--- src/rtl/press_count_display.sv ---
// press_count_display: counts debounced switch releases as a two-digit BCD
// value (00..99, wrapping) and drives a time-multiplexed two-digit
// seven-segment display.
// Optional feature macro: PRESS_COUNT_HOLD_CLEAR_EN -- holding the switch for
// HOLD_CYCLES clears the count, and the release ending that hold is not counted.
module press_count_display #(
  parameter int MUX_CYCLES  = 250000,
  parameter int HOLD_CYCLES = 50000000
) (
  input  logic       clk,
  input  logic       i_rst_n,
  input  logic       i_switch,
  output logic       o_press,
  output logic       o_wrap,
  output logic [7:0] o_count,
  output logic [6:0] o_segment,
  output logic [1:0] o_digit_sel
);

  localparam int MUX_W = (MUX_CYCLES > 2) ? $clog2(MUX_CYCLES) : 1;
  localparam logic [MUX_W-1:0] MUX_LAST = MUX_W'(MUX_CYCLES - 1);

  // Both periods must be at least two cycles for the counters to make sense.
  generate
    if (MUX_CYCLES < 2 || HOLD_CYCLES < 2) begin : g_bad_param
      $error("press_count_display: MUX_CYCLES and HOLD_CYCLES must be >= 2");
    end
  endgenerate

  // Seven-segment glyph for one BCD digit, bit0=a .. bit6=g, active high.
  function automatic logic [6:0] f_glyph(input logic [3:0] i_digit);
    logic [6:0] v_seg;
    case (i_digit)
      4'd0:    v_seg = 7'b0111111;
      4'd1:    v_seg = 7'b0000110;
      4'd2:    v_seg = 7'b1011011;
      4'd3:    v_seg = 7'b1001111;
      4'd4:    v_seg = 7'b1100110;
      4'd5:    v_seg = 7'b1101101;
      4'd6:    v_seg = 7'b1111101;
      4'd7:    v_seg = 7'b0000111;
      4'd8:    v_seg = 7'b1111111;
      4'd9:    v_seg = 7'b1101111;
      default: v_seg = 7'b0000000;
    endcase
    return v_seg;
  endfunction

  logic       r_switch;
  logic [MUX_W-1:0] r_mux_cnt;
  logic       w_release;
  logic       w_count_event;
  logic       w_clear;
  logic [7:0] w_count_inc;

  // A release is the falling edge of the debounced level.
  assign w_release = r_switch & ~i_switch;

`ifdef PRESS_COUNT_HOLD_CLEAR_EN
  localparam int HOLD_W = (HOLD_CYCLES > 2) ? $clog2(HOLD_CYCLES) : 1;
  localparam logic [HOLD_W-1:0] HOLD_LAST = HOLD_W'(HOLD_CYCLES - 1);

  logic [HOLD_W-1:0] r_hold_cnt;
  logic              r_hold_flag;

  // The release that ends a clearing hold is swallowed.
  assign w_count_event = w_release & ~r_hold_flag;
  assign w_clear       = i_switch & (r_hold_cnt == HOLD_LAST);

  // Hold timer: counts high cycles, saturates at the clear point, arms the flag.
  always_ff @(posedge clk or negedge i_rst_n) begin
    if (!i_rst_n) begin
      r_hold_cnt  <= '0;
      r_hold_flag <= 1'b0;
    end else if (i_switch) begin
      if (r_hold_cnt == HOLD_LAST) begin
        r_hold_flag <= 1'b1;
      end else begin
        r_hold_cnt <= r_hold_cnt + 1'b1;
      end
    end else begin
      r_hold_cnt <= '0;
      if (w_release) begin
        r_hold_flag <= 1'b0;
      end
    end
  end
`else
  assign w_count_event = w_release;
  assign w_clear       = 1'b0;
`endif

  // BCD increment with carry from ones into tens and wrap 99 -> 00.
  always_comb begin
    w_count_inc = o_count;
    if (o_count[3:0] == 4'd9) begin
      w_count_inc[3:0] = 4'd0;
      w_count_inc[7:4] = (o_count[7:4] == 4'd9) ? 4'd0 : o_count[7:4] + 4'd1;
    end else begin
      w_count_inc[3:0] = o_count[3:0] + 4'd1;
    end
  end

  // Edge-detect register; resets low so a switch held through reset is not a release.
  always_ff @(posedge clk or negedge i_rst_n) begin
    if (!i_rst_n) begin
      r_switch <= 1'b0;
    end else begin
      r_switch <= i_switch;
    end
  end

  // Count register plus one-cycle press/wrap pulses.
  always_ff @(posedge clk or negedge i_rst_n) begin
    if (!i_rst_n) begin
      o_count <= 8'h00;
      o_press <= 1'b0;
      o_wrap  <= 1'b0;
    end else begin
      o_press <= w_count_event;
      o_wrap  <= w_count_event & (o_count == 8'h99);
      if (w_clear) begin
        o_count <= 8'h00;
      end else if (w_count_event) begin
        o_count <= w_count_inc;
      end
    end
  end

  // Display mux: switch digit at terminal count and load that digit's glyph together.
  always_ff @(posedge clk or negedge i_rst_n) begin
    if (!i_rst_n) begin
      r_mux_cnt   <= '0;
      o_digit_sel <= 2'b01;
      o_segment   <= 7'b0111111;
    end else if (r_mux_cnt == MUX_LAST) begin
      r_mux_cnt   <= '0;
      o_digit_sel <= {o_digit_sel[0], o_digit_sel[1]};
      // Currently on ones means the next digit shown is tens.
      o_segment   <= f_glyph(o_digit_sel[0] ? o_count[7:4] : o_count[3:0]);
    end else begin
      r_mux_cnt <= r_mux_cnt + 1'b1;
    end
  end

endmodule

--- config.mk ---
export PLATFORM = asap7
export DESIGN_NAME = press_count_display
export DESIGN_NICKNAME = d
export VERILOG_FILES = /design/src/rtl/press_count_display.sv
export SDC_FILE = /design/constraint.sdc
export NUM_CORES = 1
export LEC_CHECK = 0
export ABC_AREA = 1
export ABC_CLOCK_PERIOD_IN_PS = 330
export BUFFER_PORTS_ARGS = -buffer_cell BUFx2_ASAP7_75t_R
export CAP_MARGIN = 20
export CORE_MARGIN = 2
export CORE_UTILIZATION = 50
export CORNER = TC
export CTS_BUF_LIST = BUFx8_ASAP7_75t_R
export CTS_CLUSTER_DIAMETER = 20
export DETAILED_ROUTE_END_ITERATION = 8
export PLACE_DENSITY = 0.7
export SETUP_SLACK_MARGIN = 20.0
export SYNTH_ARGS = -nofsm -noshare
export SYNTH_HDL_FRONTEND = slang
export SYNTH_SLANG_ARGS = --single-unit
--- constraint.sdc ---
# times in ps, capacitances in fF
create_clock -name clk -period 330 [get_ports clk]
set_clock_uncertainty 10 [all_clocks]
set_input_delay 16.5 -clock clk [delete_from_list [all_inputs] [get_ports clk]]
set_output_delay 16.5 -clock clk [all_outputs]
set_load 5 [all_outputs]
==> impl_metrics.ini, run 1 <==
[status]
status = finished clean

[hold_path]
min_path_type = in -> async

[worst_setup_path]
critPathLaunchType = register
cp_top_family = simple AND/OR/NAND/NOR gates
crit_buf_inv = 0
endpoint_kind = register
cp_slowest_cell = DFFASRHQNx1
crit_path_cell_trace = NOR2x2 -> AND3x4 -> NAND3x2 -> OAI21x1 -> NOR2x2
critPathMaxStageDelay_ps = 76
worstPathArrival_ps = 285
critPathMostFrequentCell = NOR2x2
worstPathRequired_ps = 350
critPathKind = reg -> reg
worstPathMaxFanout = 15

[floorplanning]
die_area_um2 = 156
initial_core_util_pct = 53.0
io_pins = 22
die_w_um = 12.5
die_y_um = 12.5
rows = 30
core_area_um2 = 68.2

[place]
dp_hpwl_um = 455
post-place-cells = 362
placed_area_um2 = 40.4
place_ws_ps = 63.1
place_congestion = 0.557
port_buffers = 21

[power_and_ir_drop]
switchingPower_w = 0.000178
p_sw_share_pct = 43.0
seqPwrFrac_pct = 31.0
pwr-share-clk_pct = 26.3
combPwrFrac_pct = 42.8
powerDensity_nw_per_um2 = 9820
p_int_w = 0.000235
ir_drop_mv = 4.51
p_leak_nw = 30.8

[global_route]
use_m2_pct = 11.2
grt_pass1_wl_um = 966
grt_pass1_vias = 2063
grt-ovfl-total = 0
grt_use_m4_pct = 1.90
gr-usage-m3_pct = 9.25
track_usage_pct = 4.84
grt_max_degree = 20
grt-busiest-layer = M2

[logic_synthesis]
syn-instance-count = 246
syn_area_per_cell_um2 = 0.147
yosys-top-cells-count = NAND2x1, DFFASRHQNx1, NOR2x1
netlist_area_um2 = 36.2
synthFlopType = DFFASRHQNx1
ys_seq_area_share_pct = 39.8
synth_area_leaders = DFFASRHQNx1, NAND2x1, NOR2x1
post-synth-top-count-cell = NAND2x1
yosys_warnings = 1
synth-seq-cells = 38
yosysTopAreaCell = DFFASRHQNx1
async_reset_ff_share_pct = 100
yosys.cell_types.count = 27
synth.top_cell.area_share_pct = 39.8

[timing]
hold-worst-slack_ps = 12.8
slew_headroom_pct = 72.5
finalSetupTns_ps = 0
hold_viol = 0
final_max_slew_viol_count = 0
rsz0062_at_grt = false
setup_viol_count_final = 0
finalCritPeriodShare_pct = 80.2
tightest_slew_ps = 88.0
fmax_mhz = 3780
min_period_ps = 265
fin_ws_ps = 65.3

[clocking]
cts_tree = done
cts_buffers = 5
cts_setup_buffers = 0
cts_resized = 0
cts.clk_slew.worst_paths_ps = 15
cts_root_buffer = BUFx8
cts_num_sinks = 38
max-clock-path-buffers = 2
h-tree-depth = 2
clk_latency_ps = 47

[final_layout]
design_area_um2 = 42.1
antenna_cells = 0
final_nets = 319
synthToLayoutAreaGrowth_pct = 16.4
drive_above_1_share_pct = 32.5
final_cells = 377

[routing]
vias = 2191
post_drt_wl_per_cell_um = 1.52
dr.first_iter.drc_count = 52
drtAntennaViolNets = 0
drc = 0
finalWirelength_um = 572
drt_first_pass_iters = 2
vias_per_cell = 5.81

[flow_run]
max-cap-violations = 0
-- worst paths after layout --
path | from | to | slack [ps] | depth (start not counted)
hold reg to reg | r_switch$_DFF_PN0_ | o_press$_DFF_PN0_ | 53 | 1
setup / recovery | r_mux_cnt[0]$_DFF_PN0_ | r_mux_cnt[15]$_DFF_PN0_ | 65 | 5
hold / removal | i_rst_n | o_digit_sel[0]$_DFFE_PN1P_ | 13 | 4
max in group asynchronous | i_rst_n | r_mux_cnt[11]$_DFF_PN0_ | 231 | 5
min in group clk | i_switch | r_switch$_DFF_PN0_ | 17 | 4
setup reg to reg | r_mux_cnt[0]$_DFF_PN0_ | r_mux_cnt[15]$_DFF_PN0_ | 65 | 5
-- metrics by stage --
| step | power, W | util, % |
|---|---|---|
| final | 0.000413 | 61.7 |
| after detailed placement | 0.000307 | 59.2 |
| after global routing | 0.000430 | 61.7 |
| after global placement | 0.000306 | 59.2 |
| after CTS | 0.000417 | 61.7 |
| after floorplan | 0.000281 | - |
-- power by group through the flow --
stage	clock, W	combinational, W	sequential (W)
after floorplan	0	0.000156	0.000125
after global placement	0	0.000176	0.000130
after detailed placement	0	0.000177	0.000130
after CTS	0.000110	0.000179	0.000128
after global routing	0.000115	0.000186	0.000129
final	0.000108	0.000177	0.000128
-- metal layers --
metal | vias to the layer above | routed length [um]
M1 | 854 | -
M2 | 1217 | 233
M3 | 106 | 274
M4 | 14 | 54
M5 | 0 | 9
M6 | 0 | 0
M7 | - | 0
-- cell usage in the layout (no fill, tap or decap), types with 6 or more instances in the layout --
cell	count
INVx2	9
AND2x2	11
BUFx8	6
TIEHIx1	38
NAND2x2	10
DFFASRHQNx1	38
BUFx2	28
NAND2x1	40
XOR2x2	15
INVx1	24
NOR2x1	28
OAI21x1	18
NOR2x2	10
NOR3x1	6
-- tightest hold or removal path, cell delays in order --
cell	delay, ps
BUFx2	13
BUFx2	16
BUFx2	16
BUFx2	33
-- state kept, by name (all words and copies together) (netlist names) --
name and count:
o_count 8, o_digit_sel 2, o_press 1, o_segment 7
o_wrap 1, r_mux_cnt 18, r_switch 1
-- layout make-up --
type	instances	area, um2
sequential	38	14.4
fill	386	26.2
tie	38	1.66
inverter	34	1.76
timing repair buffer	31	2.30
tap	60	1.75
clock buffer	6	1.05
clock inverter	2	0.102
multi-input combinational	168	19.0
-- what timing repair did --
action / CTS / global route
endpoints found under the setup margin: 0 / 0
endpoints found under the hold margin: 21 / 0
hold buffers: 7 / 0
-- logic make-up (layout without fill, tap and decap cells) --
logic type	count (synthesis)	after routing	synth area share (%)
simple gates	124	124	37.1
compound gates	29	29	8.87
flops	38	38	39.8
other cells	1	38	0.121
xor+xnor	15	15	6.65
buf+inv	39	73	7.38
No activity file was read; power rests on OpenSTA's default activity.
==> run 2: changes to the inputs <==
ABC_CLOCK_PERIOD_IN_PS = 210   (was 330)
PLACE_DENSITY = 0.73   (was 0.7)
clock period = 210 ps   (was 330 ps; I/O delays follow)
==> impl_metrics.ini, run 2 (synthesis gave the netlist of run 1 again) <==
[status]
status = finished, violations left
violations = setup timing

[power_and_ir_drop]
p_leak_nw = 50.9
ir_drop_mv = 7.73
powerDensity_nw_per_um2 = 16600
power_w = 0.000860

[global_route]
grt_pass1_vias = 2390
grt_pass1_wl_um = 1130
track_usage_pct = 5.72
grt_max_degree = 15
grt-ovfl-total = 0

[worst_setup_path]
worstPathRequired_ps = 232
cp_slowest_cell = DFFASRHQNx1
r2r_slack_ps = -30
critPathMaxStageDelay_ps = 76
crit_path_cell_trace = INVx3 -> NOR2x2 -> NAND2x2 -> NOR2x2 -> NAND3x2 -> BUFx6f -> OAI21x1 -> NOR2x2
cp-endpoint = r_mux_cnt[17]$_DFF_PN0_
crit_buf_inv = 2
cp_top_family = flip-flops
rr_startpoint = r_mux_cnt[6]$_DFF_PN0_
worstPathMaxFanout = 8
timing.rr.end = r_mux_cnt[17]$_DFF_PN0_
critPathMostFrequentCell = NOR2x2
rr_worst_depth = 8
endpoint_kind = register
critPathKind = reg -> reg
worstSetupStartpoint = r_mux_cnt[6]$_DFF_PN0_
worstPathArrival_ps = 262
critPathLaunchType = register
cp.depth = 8

[place]
post-place-cells = 422
port_buffers = 21
place_congestion = 0.552
dp_hpwl_um = 513

[routing]
dr.first_iter.drc_count = 44
vias = 2545
drt_first_pass_iters = 2
finalWirelength_um = 709
wl_m4_um = 71
wl_m2_um = 249
drc = 0
vias_per_cell = 5.58
drtAntennaViolNets = 0
m3_wirelength_um = 376
post_drt_wl_per_cell_um = 1.55

[clocking]
cts_tree = done
cts.clk_slew.worst_paths_ps = 17
max-clock-path-buffers = 2
cts_num_sinks = 38
h-tree-depth = 2
cts_buffers = 5
clk_latency_ps = 49
cts_root_buffer = BUFx8

[floorplanning]
die_w_um = 12.5
rows = 30
die_y_um = 12.5
core_area_um2 = 68.2
initial_core_util_pct = 53.0
die_area_um2 = 156
io_pins = 22

[timing]
fmax_mhz = 4170
tightest_slew_ps = 70.0
min_period_ps = 240
fin_ws_ps = -29.8
rsz0062_at_grt = true
finalCritPeriodShare_pct = 114
setup_viol_count_final = 31
hold_viol = 0
final_max_slew_viol_count = 0
slew_headroom_pct = 78.1

[final_layout]
final_cell_mix = BUFx3, DFFASRHQNx1, TIEHIx1, NAND2x1, NOR2x1
n_fill_cell = 319
regArea_um2 = 14.4
antenna_cells = 0
final_common_cell = BUFx3
drive_above_1_share_pct = 50.5
synthToLayoutAreaGrowth_pct = 43.4
multi_input_area_um2 = 19.8
fin_util_pct = 76.0
final_cells = 456
reg_top3 = r_mux_cnt (18), o_count (8), o_segment (7)
final_nets = 398
largest_reg_flops = 18
top_register = r_mux_cnt

[flow_run]
max-cap-violations = 0

[hold_path]
min_path_type = in -> async
## run 2: cell types whose count changed in the layout (fill, tap and decap cells not counted), moves of 3 or more
| cell | before | now |
|---|---|---|
| NOR2x2 | 10 | 13 |
| BUFx6f | 0 | 23 |
| BUFx3 | 3 | 65 |
| BUFx12f | 0 | 3 |
| NOR2x1 | 28 | 25 |
| INVx1 | 24 | 21 |
| NAND2x2 | 10 | 20 |
| BUFx2 | 28 | 19 |
| NAND2x1 | 40 | 30 |
| INVx3 | 2 | 5 |
## run 2: how the worst min path moves through the flow
stage / to / cells past startpoint / from / slack, ps
after floorplan: o_digit_sel[0]$_DFFE_PN1P_ / 0 / i_rst_n / -26
after global placement: r_switch$_DFF_PN0_ / 1 / i_switch / 11
after detailed placement: r_switch$_DFF_PN0_ / 1 / i_switch / 11
after CTS: o_segment[2]$_DFFE_PN1P_ / 4 / i_rst_n / 5
after global routing: o_segment[2]$_DFFE_PN1P_ / 4 / i_rst_n / 7
final: o_segment[2]$_DFFE_PN1P_ / 4 / i_rst_n / 6
## run 2: repair_timing
item                                    CTS  global route
hold buffers                              7             0
setup buffers                            13             5
hold endpoints to repair                 22             0
pin swaps                                18            16
gates cloned                              1             0
endpoints found under the setup margin   41            43
gates resized for setup                  44            15
## run 2: area by class of cell
type | count | share of cell area, %
sequential | 38 | 27.8
clock buffer | 6 | 2.02
clock inverter | 2 | 0.281
tap | 60 | 3.37
tie | 38 | 3.20
multi-input combinational | 168 | 38.2
timing repair buffer | 110 | 21.6
inverter | 34 | 3.49
## run 2: tightest hold or removal path: stages
cell	delay, ps
BUFx2	14
BUFx2	16
BUFx2	16
BUFx2	32
## run 2: through the flow
step | TNS (ps) | cell area [um2] | hold WS (ps) | setup slack [ps]
final | -668 | 51.9 | 6.42 | -29.8
after global routing | -855 | 51.9 | 6.91 | -37.2
after CTS | -632 | 50.6 | 4.92 | -29.1
after detailed placement | -601 | 46.0 | 11.5 | -32.2
after global placement | -479 | 46.0 | 11.2 | -24.9
after floorplan | -597 | 38.0 | -26.2 | -35.6
## run 2: metal layers
metal / up-vias / global-route usage [%] / share of wire, %
M1: 1012 / - / -
M2: 1392 / 12.3 / 35
M3: 126 / 11.8 / 53
M4: 15 / 2.39 / 10
M5: 0 / 1.23 / 1.7
M6: 0 / 0 / 0
M7: - / 0 / 0
## run 2: report_power, final
| group | leakage (nW) | switching, W | total (W) | internal [W] |
|---|---|---|---|---|
| Sequential | 5.85 | 0.0000238 | 0.000193 | 0.000169 |
| Combinational | 43.5 | 0.000233 | 0.000488 | 0.000255 |
| Clock | 1.59 | 0.0000787 | 0.000179 | 0.000101 |
| Total | 50.9 | 0.000335 | 0.000860 | 0.000524 |
==> run 3: changes to the inputs <==
HOLD_SLACK_MARGIN = 10.0   (was default)
==> impl_metrics.ini, run 3 (synthesis gave the netlist of run 1 again) <==
[worst_setup_path]
crit_path_cell_trace = INVx3 -> NOR2x2 -> NAND2x2 -> NOR2x2 -> NAND3x2 -> BUFx6f -> OAI21x1 -> NOR2x2
worstPathRequired_ps = 230
critPathKind = reg -> reg
critPathMostFrequentCell = NOR2x2
cp_top_family = flip-flops
worstPathArrival_ps = 261
r2r_slack_ps = -30
crit_buf_inv = 2
critPathLaunchType = register
endpoint_kind = register
cp_slowest_cell = DFFASRHQNx1
worstPathMaxFanout = 7
critPathMaxStageDelay_ps = 75

[final_layout]
design_area_um2 = 51.8
largest_reg_flops = 18
top_register = r_mux_cnt
final_nets = 399
reg_top3 = r_mux_cnt (18), o_count (8), o_segment (7)
antenna_cells = 0
synthToLayoutAreaGrowth_pct = 43.1
final_common_cell = BUFx3
final_cell_mix = BUFx3, DFFASRHQNx1, TIEHIx1, NAND2x1, NOR2x1
drive_above_1_share_pct = 49.6
fin_util_pct = 75.9

[clocking]
cts_root_buffer = BUFx8
cts.clk_slew.worst_paths_ps = 16
cts_num_sinks = 38
h-tree-depth = 2
cts_buffers = 5
max-clock-path-buffers = 2
cts_tree = done
clk_latency_ps = 48

[power_and_ir_drop]
power_w = 0.000858
p_leak_nw = 50.8
ir_drop_mv = 7.63
powerDensity_nw_per_um2 = 16600

[global_route]
track_usage_pct = 5.71
grt_pass1_vias = 2398
grt-ovfl-total = 0
grt_max_degree = 21
grt_pass1_wl_um = 1140

[timing]
finalSetupTns_ps = -659
slew_headroom_pct = 68.3
fmax_mhz = 4160
setup_viol_count_final = 31
hold_viol = 0
rsz0062_at_grt = true
min_period_ps = 240
fin_ws_ps = -30.3
hold-worst-slack_ps = 15.2
finalCritPeriodShare_pct = 114
final_max_slew_viol_count = 0
tightest_slew_ps = 101

[routing]
vias = 2512
post_drt_wl_per_cell_um = 1.51
drtAntennaViolNets = 0
drc = 0
drt_first_pass_iters = 3
dr.first_iter.drc_count = 33
finalWirelength_um = 690
vias_per_cell = 5.50

[floorplanning]
io_pins = 22
die_area_um2 = 156
die_w_um = 12.5
rows = 30
die_y_um = 12.5
initial_core_util_pct = 53.0
core_area_um2 = 68.2

[place]
dp_hpwl_um = 513
place_congestion = 0.552
port_buffers = 21
placed_area_um2 = 46.0

[hold_path]
min_path_type = in -> async

[status]
status = finished, violations left
violations = setup timing

[flow_run]
max-cap-violations = 0
run 3: worst paths after layout:
kind / from / cells after the start / end
min in group clk: i_switch / 5 / r_switch$_DFF_PN0_
max reg2reg: r_mux_cnt[6]$_DFF_PN0_ / 8 / r_mux_cnt[15]$_DFF_PN0_
min reg2reg: o_segment[5]$_DFFE_PN1P_ / 3 / o_segment[5]$_DFFE_PN1P_
min: i_rst_n / 5 / o_count[0]$_DFFE_PN0P_
max: r_mux_cnt[6]$_DFF_PN0_ / 8 / r_mux_cnt[15]$_DFF_PN0_
max in group asynchronous: i_rst_n / 5 / o_segment[4]$_DFFE_PN1P_
run 3: metrics by stage:
stage	setup WS, ps	std cells
floorplan	-35.6	283
global placement	-24.9	422
detailed placement	-32.2	422
CTS	-29.1	452
global route	-36.8	457
finish	-30.3	457
run 3: cell type report:
cell class,instances,area (um2)
tap,60,1.75
timing repair buffer,111,11.3
inverter,34,1.81
clock inverter,2,0.146
tie,38,1.66
sequential,38,14.4
multi-input combinational,168,19.7
fill,321,16.5
clock buffer,6,1.05
run 3: worst register-to-register path, delay by kind of cell, from the launching register on:
kind	cells	stage delay (ps)
AOI/OAI and AO/OA	1	19
buffers and inverters	2	44
DFF	1	75
and+or+nand+nor	5	74
run 3: per-layer routing:
metal / share of wire (%) / GRT usage, % / vias up / wire length [um]
M1: - / - / 1014 / -
M2: 36 / 12.2 / 1374 / 248
M3: 52 / 11.8 / 109 / 361
M4: 9.9 / 2.42 / 15 / 68
M5: 1.6 / 1.23 / 0 / 11
M6: 0 / 0 / 0 / 0
M7: 0 / 0 / - / 0
run 3: power by group:
part           internal [W]  total, W  leakage [nW]  switching [W]
Combinational      0.000257  0.000486          43.4       0.000229
Clock              0.000101  0.000179          1.59      0.0000787
Sequential         0.000169  0.000193          5.85      0.0000240
Total              0.000527  0.000858          50.8       0.000332
run 3: repair_timing:
item / in CTS / in global routing
pin swaps: 18 / 14
gates resized for setup: 44 / 12
setup buffers: 13 / 5
endpoints found under the hold margin: 23 / 0
setup endpoints to repair: 41 / 43
cloned: 1 / 0
hold buffers: 8 / 0
